The PDK used here is ASAP7 with modified .lib files: the timing, capacitance and power values were changed, while the .lef, .gds and wire RC files are unchanged. All results below are for the modified .lib, and differ from what the original PDK gives.

==> src/rtl/io_seq_pkg.sv <==
// Shared definitions for the IO strobe sequencer.
//   seq_state_e            : sequencer states (IDLE, SETUP, STROBE, HOLD)
//   DEFAULT_SETUP_CYCLES   : default select-to-strobe setup time in cycles
//   DEFAULT_TIMEOUT_CYCLES : default ready-wait limit after minimum strobe width
//   CNT_W                  : width of the shared phase counter
package io_seq_pkg;

  typedef enum logic [1:0] {
    IDLE   = 2'd0,
    SETUP  = 2'd1,
    STROBE = 2'd2,
    HOLD   = 2'd3
  } seq_state_e;

  localparam int DEFAULT_SETUP_CYCLES   = 1;
  localparam int DEFAULT_TIMEOUT_CYCLES = 15;
  localparam int CNT_W                  = 8;

endpackage

==> src/rtl/io_seq_counter.sv <==
// Loadable down-counter shared by the setup, wait-state and timeout phases.
//   clock      : rising-edge clock
//   clear_n    : asynchronous active-low clear (count -> 0)
//   load       : load load_value (has priority over dec)
//   load_value : value to load
//   dec        : decrement by one, saturating at zero
//   zero       : count is zero
module io_seq_counter
  import io_seq_pkg::*;
(
  input  logic             clock,
  input  logic             clear_n,
  input  logic             load,
  input  logic [CNT_W-1:0] load_value,
  input  logic             dec,
  output logic             zero
);

  logic [CNT_W-1:0] count;

  always_ff @(posedge clock or negedge clear_n) begin
    if (!clear_n) begin
      count <= '0;
    end else if (load) begin
      count <= load_value;
    end else if (dec && (count != '0)) begin
      count <= count - CNT_W'(1);
    end
  end

  assign zero = (count == '0);

endmodule

==> src/rtl/io_strobe_sequencer.sv <==
// IO strobe sequencer: runs one select/strobe/hold access per accepted request
// towards a 2-to-4 decoded device bus.
//   clock, reset_n  : clock and asynchronous active-low reset
//   req             : access request, sampled in IDLE
//   dev, write      : target device and direction, captured on acceptance
//   wait_states     : minimum extra strobe cycles, captured on acceptance
//   ready           : device ready, sampled once minimum strobe width is met
//   sel             : device select (decoder sel)
//   strobe_n        : active-low strobe (decoder enable_n)
//   write_n         : active-low write qualifier
//   busy            : access in progress
//   ack, timeout    : one-cycle completion pulses during HOLD
module io_strobe_sequencer
  import io_seq_pkg::*;
#(
  parameter int SETUP_CYCLES   = DEFAULT_SETUP_CYCLES,
  parameter int TIMEOUT_CYCLES = DEFAULT_TIMEOUT_CYCLES
) (
  input  logic       clock,
  input  logic       reset_n,
  input  logic       req,
  input  logic [1:0] dev,
  input  logic       write,
  input  logic [3:0] wait_states,
  input  logic       ready,
  output logic [1:0] sel,
  output logic       strobe_n,
  output logic       write_n,
  output logic       busy,
  output logic       ack,
  output logic       timeout
);

  seq_state_e       state, state_next;
  logic             wait_phase, wait_phase_next;
  logic [3:0]       ws_q;
  logic             cnt_load, cnt_dec, cnt_zero;
  logic [CNT_W-1:0] cnt_value;
  logic             accept, ack_next, timeout_next;

  io_seq_counter u_counter (
    .clock      (clock),
    .clear_n    (reset_n),
    .load       (cnt_load),
    .load_value (cnt_value),
    .dec        (cnt_dec),
    .zero       (cnt_zero)
  );

  always_ff @(posedge clock or negedge reset_n) begin
    if (!reset_n) begin
      state      <= IDLE;
      wait_phase <= 1'b0;
    end else begin
      state      <= state_next;
      wait_phase <= wait_phase_next;
    end
  end

  // STROBE runs in two phases: the minimum-width phase (counter holds the
  // remaining wait states) and the ready-wait phase (counter holds the
  // remaining timeout budget). ready is honoured whenever the counter has
  // run out in the first phase, or on any cycle of the second phase.
  always_comb begin
    state_next      = state;
    wait_phase_next = wait_phase;
    cnt_load        = 1'b0;
    cnt_dec         = 1'b0;
    cnt_value       = '0;
    accept          = 1'b0;
    ack_next        = 1'b0;
    timeout_next    = 1'b0;
    case (state)
      IDLE: begin
        if (req) begin
          accept     = 1'b1;
          state_next = SETUP;
          cnt_load   = 1'b1;
          cnt_value  = CNT_W'(SETUP_CYCLES - 1);
        end
      end
      SETUP: begin
        if (cnt_zero) begin
          state_next      = STROBE;
          wait_phase_next = 1'b0;
          cnt_load        = 1'b1;
          cnt_value       = CNT_W'(ws_q);
        end else begin
          cnt_dec = 1'b1;
        end
      end
      STROBE: begin
        if (wait_phase || cnt_zero) begin
          if (ready) begin
            state_next = HOLD;
            ack_next   = 1'b1;
          end else if (!wait_phase) begin
            wait_phase_next = 1'b1;
            cnt_load        = 1'b1;
            cnt_value       = CNT_W'(TIMEOUT_CYCLES - 1);
          end else if (cnt_zero) begin
            state_next   = HOLD;
            timeout_next = 1'b1;
          end else begin
            cnt_dec = 1'b1;
          end
        end else begin
          cnt_dec = 1'b1;
        end
      end
      HOLD: begin
        state_next = IDLE;
      end
      default: begin
        state_next = IDLE;
      end
    endcase
  end

  // Outputs are registered from the next state so they line up with the
  // state they describe; sel/write_n only ever load on acceptance, which
  // keeps them frozen for the whole access and through the following IDLE.
  always_ff @(posedge clock or negedge reset_n) begin
    if (!reset_n) begin
      sel      <= '0;
      write_n  <= 1'b1;
      ws_q     <= '0;
      strobe_n <= 1'b1;
      busy     <= 1'b0;
      ack      <= 1'b0;
      timeout  <= 1'b0;
    end else begin
      if (accept) begin
        sel     <= dev;
        write_n <= ~write;
        ws_q    <= wait_states;
      end
      strobe_n <= (state_next != STROBE);
      busy     <= (state_next != IDLE);
      ack      <= ack_next;
      timeout  <= timeout_next;
    end
  end

endmodule

==> config.mk <==
export PLATFORM = asap7
export DESIGN_NAME = io_strobe_sequencer
export DESIGN_NICKNAME = d
export VERILOG_FILES = /design/src/rtl/io_seq_pkg.sv /design/src/rtl/io_seq_counter.sv /design/src/rtl/io_strobe_sequencer.sv
export SDC_FILE = /design/constraint.sdc
export NUM_CORES = 1
export LEC_CHECK = 0
export ABC_AREA = 1
export BUFFER_PORTS_ARGS = -buffer_cell BUFx2_ASAP7_75t_R
export CORE_ASPECT_RATIO = 0.5
export CORE_UTILIZATION = 48
export CORNER = WC
export CTS_BUF_LIST = BUFx8_ASAP7_75t_R BUFx16f_ASAP7_75t_R
export DETAILED_ROUTE_END_ITERATION = 16
export PLACE_DENSITY = 0.78
export SLEW_MARGIN = 10
export SYNTH_ARGS = -nofsm -noshare
export SYNTH_HDL_FRONTEND = slang
export SYNTH_SLANG_ARGS = --single-unit
export WC_NLDM_LIB_FILES = /design/modified/asap7sc7p5t_AO_RVT_SS_nldm_211120.lib /design/modified/asap7sc7p5t_INVBUF_RVT_SS_nldm_220122.lib /design/modified/asap7sc7p5t_OA_RVT_SS_nldm_211120.lib /design/modified/asap7sc7p5t_SIMPLE_RVT_SS_nldm_211120.lib /design/modified/asap7sc7p5t_SEQ_RVT_SS_nldm_220123.lib
==> constraint.sdc <==
# times in ps, capacitances in fF
create_clock -name clock -period 290 [get_ports clock]
set_clock_uncertainty 10 [all_clocks]
set_input_delay 72.5 -clock clock [delete_from_list [all_inputs] [get_ports clock]]
set_output_delay 72.5 -clock clock [all_outputs]
set_load 2 [all_outputs]
==> asap7_excerpts/config.mk <==
# Excerpt of asap7/config.mk
# The design's config.mk overrides what is set with ?=.
export DONT_USE_CELLS          = *x1p*_ASAP7* *xp*_ASAP7*
export DONT_USE_CELLS          += SDF* ICG*
export PLACE_DENSITY ?= 0.60
export MIN_ROUTING_LAYER       ?= M2
export MIN_CLK_ROUTING_LAYER   ?= M4
export MAX_ROUTING_LAYER       ?= M7
==> asap7_excerpts/tech.lef <==
# Excerpt of asap7/lef/asap7_tech_1x_201209.lef
LAYER M1
  TYPE ROUTING ;
  DIRECTION VERTICAL ;
  PITCH 0.036 ;
  WIDTH 0.018 ;
END M1
LAYER M2
  TYPE ROUTING ;
  DIRECTION HORIZONTAL ;
  WIDTH 0.018 ;
  PITCH 0.045 0.036 ;
END M2
LAYER M3
  TYPE ROUTING ;
  DIRECTION VERTICAL ;
  PITCH 0.036 ;
  WIDTH 0.018 ;
END M3
LAYER M4
  TYPE ROUTING ;
  DIRECTION HORIZONTAL ;
  PITCH 0.048 ;
  WIDTH 0.024 ;
END M4
LAYER M5
  TYPE ROUTING ;
  DIRECTION VERTICAL ;
  PITCH 0.048 ;
  WIDTH 0.024 ;
END M5
LAYER M6
  TYPE ROUTING ;
  DIRECTION HORIZONTAL ;
  PITCH 0.064 ;
  WIDTH 0.032 ;
END M6
LAYER M7
  TYPE ROUTING ;
  DIRECTION VERTICAL ;
  PITCH 0.064 ;
  WIDTH 0.032 ;
  TYPE ROUTING ;
  DIRECTION VERTICAL ;
END M7
# Excerpt of asap7/lef/asap7sc7p5t_28_R_1x_220121a.lef
SITE asap7sc7p5t
  CLASS CORE ;
  SIZE 0.054 BY 0.270 ;
END asap7sc7p5t
==> asap7_excerpts/setRC.tcl <==
# Excerpt of asap7/setRC.tcl
# Resistance in kohm and capacitance in fF, per um of wire. Final timing uses extracted values instead.
set_layer_rc -layer M2 -resistance 4.62311E-02 -capacitance 1.84542E-01
set_layer_rc -layer M3 -resistance 3.63251E-02 -capacitance 1.53955E-01
set_layer_rc -layer M4 -resistance 2.03083E-02 -capacitance 1.89434E-01
set_layer_rc -layer M5 -resistance 1.93005E-02 -capacitance 1.71593E-01
set_layer_rc -layer M6 -resistance 1.18619E-02 -capacitance 1.76146E-01
set_layer_rc -layer M7 -resistance 1.25311E-02 -capacitance 1.47030E-01
set_wire_rc -signal -resistance 3.23151E-02 -capacitance 1.73323E-01
set_wire_rc -clock -resistance 5.13971E-02 -capacitance 1.44549E-01
==> asap7_excerpts/modified/cells.lib <==
/* modified .lib: these are not the original PDK's values */
/* An excerpt, not the whole library; the values are the modified ones that the flow read. It holds,
   for a selection of cell families, the type with the most instances after synthesis. Some cells of
   the worst setup path after synthesis are included. Some of that path's arcs have their delay
   table, with only the index points near the path's slews and loads. Of an arc's conditions, only
   those that set its delay on the path are kept. The other tables are samples, cut to their first
   index points. All files have the units and conditions of the first. Everything else is left out.
   */
/* /design/modified/asap7sc7p5t_AO_RVT_SS_nldm_211120.lib (modified) */
library (asap7sc7p5t_AO_RVT_SS_nldm_211120) {
  delay_model : table_lookup;
  capacitive_load_unit (1,ff);
  leakage_power_unit : "1pW";
  time_unit : "1ps";
  voltage_unit : "1V";
  nom_voltage : 0.63;
  lu_table_template (delay_template_7x7_x1) {
    variable_1 : input_net_transition;
    variable_2 : total_output_net_capacitance;
  }
  power_lut_template (power_template_7x7_x1) {
    variable_1 : input_transition_time;
    variable_2 : total_output_net_capacitance;
  }
  cell (AO21x1_ASAP7_75t_R) {
    area : 0.08748;
    leakage_power () {
      value : 2074.24;
    }
    pin (Y) {
      direction : output;
      function : "(A1 * A2) + (B)";
      internal_power () {
        related_pin : "B";
        when : "(!A1 * !A2)";
        rise_power (power_template_7x7_x1) {
          index_1 ("5, 10, 20");
          index_2 ("0.72, 1.44, 2.88");
          values ( \
            "0.0999066, 0.103184, 0.105689", \
            "0.0970126, 0.100417, 0.103158", \
            "0.0916917, 0.0947038, 0.0981144" \
          );
        }
      }
    }
    pin (A1) {
      direction : input;
      capacitance : 0.41675;
    }
    pin (A2) {
      direction : input;
      capacitance : 0.427884;
    }
    pin (B) {
      direction : input;
      capacitance : 0.428604;
    }
  }
  cell (AOI21x1_ASAP7_75t_R) {
    area : 0.11664;
    pin (Y) {
      direction : output;
      function : "(!A1 * !B) + (!A2 * !B)";
      timing () {
        related_pin : "B";
        timing_sense : negative_unate;
        timing_type : combinational;
        when : "(A1 * !A2)";
        cell_rise (delay_template_7x7_x1) {
          index_1 ("20, 40, 80");
          index_2 ("0.36, 0.72, 1.44");
          values ( \
            "12.2878, 14.025, 17.4169", \
            "15.4155, 17.7083, 21.8571", \
            "19.2856, 22.3928, 27.8611" \
          );
        }
      }
    }
    pin (A1) {
      direction : input;
      capacitance : 0.833855;
    }
    pin (A2) {
      direction : input;
      capacitance : 0.717135;
    }
    pin (B) {
      direction : input;
      capacitance : 0.863743;
    }
  }
}
/* /design/modified/asap7sc7p5t_INVBUF_RVT_SS_nldm_220122.lib (modified) */
library (asap7sc7p5t_INVBUF_RVT_SS_nldm_211120) {
  lu_table_template (delay_template_7x7_x1) {
    variable_1 : input_net_transition;
    variable_2 : total_output_net_capacitance;
  }
  cell (BUFx2_ASAP7_75t_R) {
    area : 0.0729;
    leakage_power () {
      value : 3017.44;
    }
    pin (Y) {
      direction : output;
      function : "A";
      timing () {
        related_pin : "A";
        timing_sense : positive_unate;
        timing_type : combinational;
        cell_rise (delay_template_7x7_x1) {
          index_1 ("5, 10");
          index_2 ("1.44, 2.88");
          values ( \
            "16.5968, 20.1993", \
            "17.8869, 21.5054" \
          );
        }
      }
    }
    pin (A) {
      direction : input;
      capacitance : 0.56728;
    }
  }
  cell (INVx1_ASAP7_75t_R) {
    area : 0.04374;
    leakage_power () {
      value : 1152.67;
    }
    pin (Y) {
      direction : output;
      function : "!A";
      timing () {
        related_pin : "A";
        timing_sense : negative_unate;
        timing_type : combinational;
        cell_rise (delay_template_7x7_x1) {
          index_1 ("5, 10");
          index_2 ("0.72, 1.44, 2.88");
          values ( \
            "5.66354, 8.33528, 13.6109", \
            "6.67213, 9.36231, 14.6439" \
          );
        }
      }
    }
    pin (A) {
      direction : input;
      capacitance : 0.630855;
    }
  }
}
/* /design/modified/asap7sc7p5t_OA_RVT_SS_nldm_211120.lib (modified) */
library (asap7sc7p5t_OA_RVT_SS_nldm_211120) {
  lu_table_template (delay_template_7x7_x1) {
    variable_1 : input_net_transition;
    variable_2 : total_output_net_capacitance;
  }
  cell (OAI21x1_ASAP7_75t_R) {
    area : 0.11664;
    leakage_power () {
      value : 3474.76;
    }
    pin (Y) {
      direction : output;
      function : "(!A1 * !A2) + (!B)";
      timing () {
        related_pin : "A1";
        timing_sense : negative_unate;
        timing_type : combinational;
        cell_rise (delay_template_7x7_x1) {
          index_1 ("5, 10, 20");
          index_2 ("0.72, 1.44, 2.88");
          values ( \
            "9.52062, 12.4666, 18.2682", \
            "10.4094, 13.3414, 19.1847", \
            "12.3155, 15.2549, 21.1088" \
          );
        }
      }
    }
    pin (A1) {
      direction : input;
      capacitance : 0.976828;
    }
    pin (A2) {
      direction : input;
      capacitance : 0.830649;
    }
    pin (B) {
      direction : input;
      capacitance : 1.10918;
    }
  }
}
/* /design/modified/asap7sc7p5t_SIMPLE_RVT_SS_nldm_211120.lib (modified) */
library (asap7sc7p5t_SIMPLE_RVT_SS_nldm_211120) {
  lu_table_template (delay_template_7x7_x1) {
    variable_1 : input_net_transition;
    variable_2 : total_output_net_capacitance;
  }
  power_lut_template (power_template_7x7_x1) {
    variable_1 : input_transition_time;
    variable_2 : total_output_net_capacitance;
  }
  cell (AND2x2_ASAP7_75t_R) {
    area : 0.08748;
    leakage_power () {
      value : 2552.06;
    }
    pin (Y) {
      direction : output;
      function : "(A * B)";
      timing () {
        related_pin : "A";
        timing_sense : positive_unate;
        timing_type : combinational;
        cell_rise (delay_template_7x7_x1) {
          index_1 ("10, 20");
          index_2 ("1.44, 2.88, 5.76");
          values ( \
            "14.8796, 17.7187, 22.7249", \
            "16.1911, 19.0212, 24.026" \
          );
        }
      }
    }
    pin (A) {
      direction : input;
      capacitance : 0.50567;
    }
    pin (B) {
      direction : input;
      capacitance : 0.554138;
    }
  }
  cell (NAND2x1_ASAP7_75t_R) {
    area : 0.08748;
    leakage_power () {
      value : 897.512;
    }
    pin (Y) {
      direction : output;
      function : "(!A) + (!B)";
      internal_power () {
        related_pin : "B";
        rise_power (power_template_7x7_x1) {
          index_1 ("5, 10");
          index_2 ("0.72, 1.44");
          values ( \
            "0.236896, 0.244306", \
            "0.227167, 0.236445" \
          );
        }
      }
    }
    pin (A) {
      direction : input;
      capacitance : 0.971144;
    }
    pin (B) {
      direction : input;
      capacitance : 0.970666;
    }
  }
  cell (NAND2x2_ASAP7_75t_R) {
    area : 0.1458;
    pin (Y) {
      direction : output;
      function : "(!A) + (!B)";
      timing () {
        related_pin : "B";
        timing_sense : negative_unate;
        timing_type : combinational;
        cell_fall (delay_template_7x7_x1) {
          index_1 ("40, 80");
          index_2 ("2.88, 5.76");
          values ( \
            "12.5739, 16.9089", \
            "16.3888, 22.3193" \
          );
        }
      }
    }
    pin (A) {
      direction : input;
      capacitance : 1.88078;
    }
    pin (B) {
      direction : input;
      capacitance : 2.0065;
    }
  }
  cell (NOR2x1_ASAP7_75t_R) {
    area : 0.08748;
    leakage_power () {
      value : 1217.28;
    }
    pin (Y) {
      direction : output;
      function : "(!A * !B)";
      timing () {
        related_pin : "A";
        timing_sense : negative_unate;
        timing_type : combinational;
        cell_rise (delay_template_7x7_x1) {
          index_1 ("5, 10");
          index_2 ("0.72, 1.44");
          values ( \
            "11.9924, 15.9915", \
            "13.396, 17.4248" \
          );
        }
      }
    }
    pin (A) {
      direction : input;
      capacitance : 0.968411;
    }
    pin (B) {
      direction : input;
      capacitance : 0.984324;
    }
  }
  cell (TIEHIx1_ASAP7_75t_R) {
    area : 0.04374;
    leakage_power () {
      value : 1.07209;
    }
    pin (H) {
      direction : output;
      function : "1";
    }
  }
  cell (XOR2x2_ASAP7_75t_R) {
    area : 0.16038;
    leakage_power () {
      value : 2929.46;
    }
    pin (Y) {
      direction : output;
      function : "(A * !B) + (!A * B)";
      timing () {
        related_pin : "A";
        timing_sense : positive_unate;
        timing_type : combinational;
        when : "!B";
        cell_rise (delay_template_7x7_x1) {
          index_1 ("5, 10");
          index_2 ("1.44, 2.88");
          values ( \
            "25.9173, 30.7077", \
            "27.0601, 31.8402" \
          );
        }
      }
    }
    pin (A) {
      direction : input;
      capacitance : 0.948926;
    }
    pin (B) {
      direction : input;
      capacitance : 1.00929;
    }
  }
}
/* /design/modified/asap7sc7p5t_SEQ_RVT_SS_nldm_220123.lib (modified) */
library (asap7sc7p5t_SEQ_RVT_SS_nldm_220123) {
  lu_table_template (delay_template_7x7) {
    variable_1 : input_net_transition;
    variable_2 : total_output_net_capacitance;
  }
  power_lut_template (passive_power_template_7x1) {
    variable_1 : input_transition_time;
  }
  cell (DFFASRHQNx1_ASAP7_75t_R) {
    area : 0.37908;
    leakage_power () {
      value : 6286.89;
    }
    pin (QN) {
      direction : output;
      function : "IQN";
      timing () {
        related_pin : "CLK";
        timing_sense : non_unate;
        timing_type : rising_edge;
        cell_fall (delay_template_7x7) {
          index_1 ("5, 10");
          index_2 ("2.88, 5.76");
          values ( \
            "77.9205, 93.333", \
            "79.3125, 94.7145" \
          );
        }
      }
    }
    pin (CLK) {
      direction : input;
      capacitance : 0.425302;
      internal_power () {
        when : "(!D * !RESETN * !SETN * !QN)";
        rise_power (passive_power_template_7x1) {
          index_1 ("5, 10, 20");
          values ( \
            "0.239863, 0.238086, 0.235273" \
          );
        }
      }
    }
    pin (D) {
      direction : input;
      capacitance : 0.517255;
    }
    pin (RESETN) {
      direction : input;
      capacitance : 0.689944;
    }
    pin (SETN) {
      direction : input;
      capacitance : 1.00588;
    }
    ff (IQN,IQNN) {
      clear : "!SETN";
      clocked_on : "CLK";
      next_state : "!D";
      preset : "!RESETN";
    }
  }
}
(results with the modified .lib)
; Cells and area after synthesis, for the excerpt's cell types
[synth_cells_by_type]
columns = lib_cell, count, area_um2
row1 = DFFASRHQNx1, 22, 8.340
row2 = INVx1, 19, 0.831
row3 = NAND2x1, 15, 1.312
row4 = AO21x1, 12, 1.050
row5 = AND2x2, 10, 0.875
row6 = OAI21x1, 7, 0.816
row7 = NOR2x1, 7, 0.612
row8 = BUFx2, 7, 0.510
row9 = AOI21x1, 6, 0.700
row10 = XOR2x2, 3, 0.481
row11 = NAND2x2, 3, 0.437
row12 = TIEHIx1, 1, 0.044
row13 = other types (11), 26, 2.974
row14 = all cells, 138, 18.983

; Cell delays on the worst setup path before layout
; No wires, ideal clock.
[synth_path_start]
kind = register to register
launch_clk_at_ps = 0.0
[synth_path_arcs]
columns = lib_cell, arc, edge_in_out, in_slew_ps, fanout, output_load_fF, arc_delay_ps
row1 = DFFASRHQNx1, CLK->QN, rise->fall, 0.0, 4, 3.47, 79.7
row2 = AND2x4, A->Y, fall->fall, 49.2, 3, 2.41, 21.6
row3 = AND2x4, A->Y, fall->fall, 7.4, 7, 6.23, 17.4
row4 = AND2x4, A->Y, fall->fall, 11.5, 6, 5.13, 17.2
row5 = AOI21x1, A2->Y, fall->rise, 10.2, 3, 3.61, 25.0
row6 = NAND2x2, B->Y, rise->fall, 44.3, 6, 5.49, 17.1
row7 = AOI21x1, B->Y, fall->rise, 20.2, 1, 0.51, 13.0
row8 = AND2x2, A->Y, rise->rise, 16.3, 1, 0.52, 13.9
[synth_path_end]
arrival_ps = 204.8
required_ps = 256.1
setup_slack_ps = 51.3

(results with the modified .lib)
==> reports/qor.yml <==
cts.htree.levels: 1
synth_area_leader_cell: "DFFASRHQNx1"
required_ps: 303
slowest_stage: "DFFASRHQNx1"
clock_latency_ps: 44
worstPathArrival_ps: 266
first_iter_violations: 10
fmax_mhz: 3950
crit_path_end: "u_counter.count[6]"
cp-start-kind: "flip-flop"
setup_tns_ps: 0
r2r_start: "u_counter.count[0]"
netlist_instances: 138
path_class: "reg -> reg"
place.port_buffers: 17
async_reset_ff_share_pct: 100
crit_cells: 7
power.leakage_nw: 288
synth_flop_cell: "DFFASRHQNx1"
r2r_end: "u_counter.count[6]"
relSlewSlack_pct: 68.2
grt_pass1_wl_um: 487
slew_viol_final: 0
route.detailed.drc: 0
synth_top_cell_area_share_pct: 43.9
clk_root_buffer_cell: "BUFx8"
design_power_total_w: 0.000454
drive_above_1_share_pct: 29.2
dp_hpwl_um: 218
drtAntennaViolNets: 0
die_w_um: 10.9
ios: 18
clock_path_buffers: 2
cts_resized: 0
gp_congestion: 0.507
rows: 16
start_util_pct: 49.6
ys_types: 23
drt_pass1_iterations: 2
vias: 1137
gr-total-overflow: 0
worst_setup_path_end_kind: "flip-flop"
power.density_nw_per_um2: 20800
hold_buffers: 0
yosysSeqAreaShare_pct: 43.9
area_growth_pct: 15.2
dr_wl_m3_um: 134
wirelength_um: 273
routed.top_layer: "M5"
drt-m2-wl_um: 111
reg2reg_slack_ps: 37
final_core_util_pct: 57.2
grt_pass1_vias: 1124
yosysWarnings: 1
hold_class: "in -> async"
worst_slew_pin_slew_ps: 102
crit_path_frequent_cell: "AND2x4"
syn_avg_cell_area_um2: 0.138
crit_start: "u_counter.count[0]"
fin_crit_ps: 253
maxCapViolations: 0
rr_worst_depth: 7
setup_viol: 0
yosysMostFrequentCell: "DFFASRHQNx1"
final_hold_viol_count: 0
cts_setup_buffers: 0
dieArea_um2: 70.2
wire_per_inst_um: 1.34
syn_area_um2: 19.0
numCtsBuffers: 3
ir_drop_mv: 6.24
rsz0062_at_grt: "false"
worstPathMaxFanout: 7
die_h_um: 6.45
antenna_cells: 0
synth_top_cells_by_area: "DFFASRHQNx1, NAND2x1, AO21x1"
ys_seq_elements: 22
max_stage_delay_ps: 87
fillers: 214
timing.final.crit_share_pct: 87.4
cp_num_buf_inv: 0
core-area_um2: 38.3
synth_commonest_cells: "DFFASRHQNx1, INVx1, NAND2x1, AO21x1, AND2x2"
viasPerCell: 5.60
status: "finished, final reports clean"
grt_max_degree: 23
clock-sinks: 22
cts_tree: "done"
path_cells: "AND2x4, AND2x4, AND2x4, AOI21x1, NAND2x2, AOI21x1, AND2x2"
crit_family: "simple AND/OR/NAND/NOR gates"
cts.clk_slew.worst_paths_ps: 18
wl_m4_um: 19
nets: 183
track_usage_pct: 5.34
area by class of cell:
cell class | count | area (um^2) | area share [%]
Clock buffer | 3 | 0.525 | 2.40
Clock inverter | 1 | 0.0729 | 0.333
Inverter | 20 | 0.889 | 4.07
Multi-Input combinational cell | 84 | 8.76 | 40.1
Sequential cell | 22 | 8.34 | 38.1
Tap cell | 32 | 0.933 | 4.27
Tie cell | 22 | 0.962 | 4.40
Timing Repair Buffer | 19 | 1.39 | 6.33
routing by layer:
| layer | vias up | global-route usage, % |
|---|---|---|
| M7 | - | 0 |
| M6 | 0 | 0 |
| M5 | 0 | 1.43 |
| M4 | 12 | 2.31 |
| M3 | 45 | 10.2 |
| M2 | 612 | 12.1 |
| M1 | 468 | - |
how the worst min path moves through the flow:
stage                     depth (start not counted)                  to  slack, ps
after floorplan                                   0            strobe_n         30
after global placement                            2  u_counter.count[7]         52
after detailed placement                          2  u_counter.count[7]         52
after CTS                                         3             write_n         35
after global routing                              2                 ack         34
final                                             1          wait_phase         34
worst register-to-register path, delay by kind of cell (launching register included):
kind,cells,stage delay [ps]
AOI/OAI and AO/OA,2,44
and+or+nand+nor,5,93
DFF,1,87
stage by stage:
| stage | setup slack [ps] | instances | hold WS (ps) | instance area (um^2) |
|---|---|---|---|---|
| floorplan | 51.3 | 159 | 30.4 | 19.9 |
| global placement | 39.8 | 199 | 51.6 | 21.3 |
| detailed placement | 39.6 | 199 | 52.0 | 21.3 |
| CTS | 37.8 | 203 | 35.4 | 21.9 |
| global route | 29.0 | 203 | 34.4 | 21.9 |
| finish | 36.5 | 203 | 33.9 | 21.9 |
cells in the final DEF, fill, tap and decap left out, types with 2 or more instances in the layout:
cell	netlist	layout
XOR2x2	3	3
NAND2x1	15	15
TIEHIx1	1	22
INVx1	19	19
NAND3x1	2	2
AND2x2	10	10
OAI21x1	7	7
BUFx2	7	19
AND4x2	2	2
NOR2x1	7	7
AND2x4	5	5
BUFx8	0	3
AND3x1	9	9
DFFASRHQNx1	22	22
AOI21x1	6	6
NAND2x2	3	3
AO21x1	12	12
registers in the layout, summed over array words and instances (netlist names):
signal	flops
busy	1
wait_phase	1
write_n	1
strobe_n	1
timeout	1
sel	2
ws_q	4
state	2
ack	1
u_counter.count	8
report_power, final:
| group | total, W | internal (W) | switching [W] |
|---|---|---|---|
| registers | 0.000142 | 0.000117 | 0.0000247 |
| logic | 0.000256 | 0.000159 | 0.0000966 |
| clock network | 0.0000564 | 0.0000334 | 0.0000231 |
| total | 0.000454 | 0.000309 | 0.000144 |
cells by family after synthesis:
logic type / after synthesis / share of synthesized area [%]
compound gates: 26 / 14.1
xor+xnor: 3 / 2.53
buf+inv: 31 / 9.68
flops: 22 / 43.9
other cells: 1 / 0.230
simple gates: 55 / 29.6
Note: power is estimated with default switching activity, not from simulation.
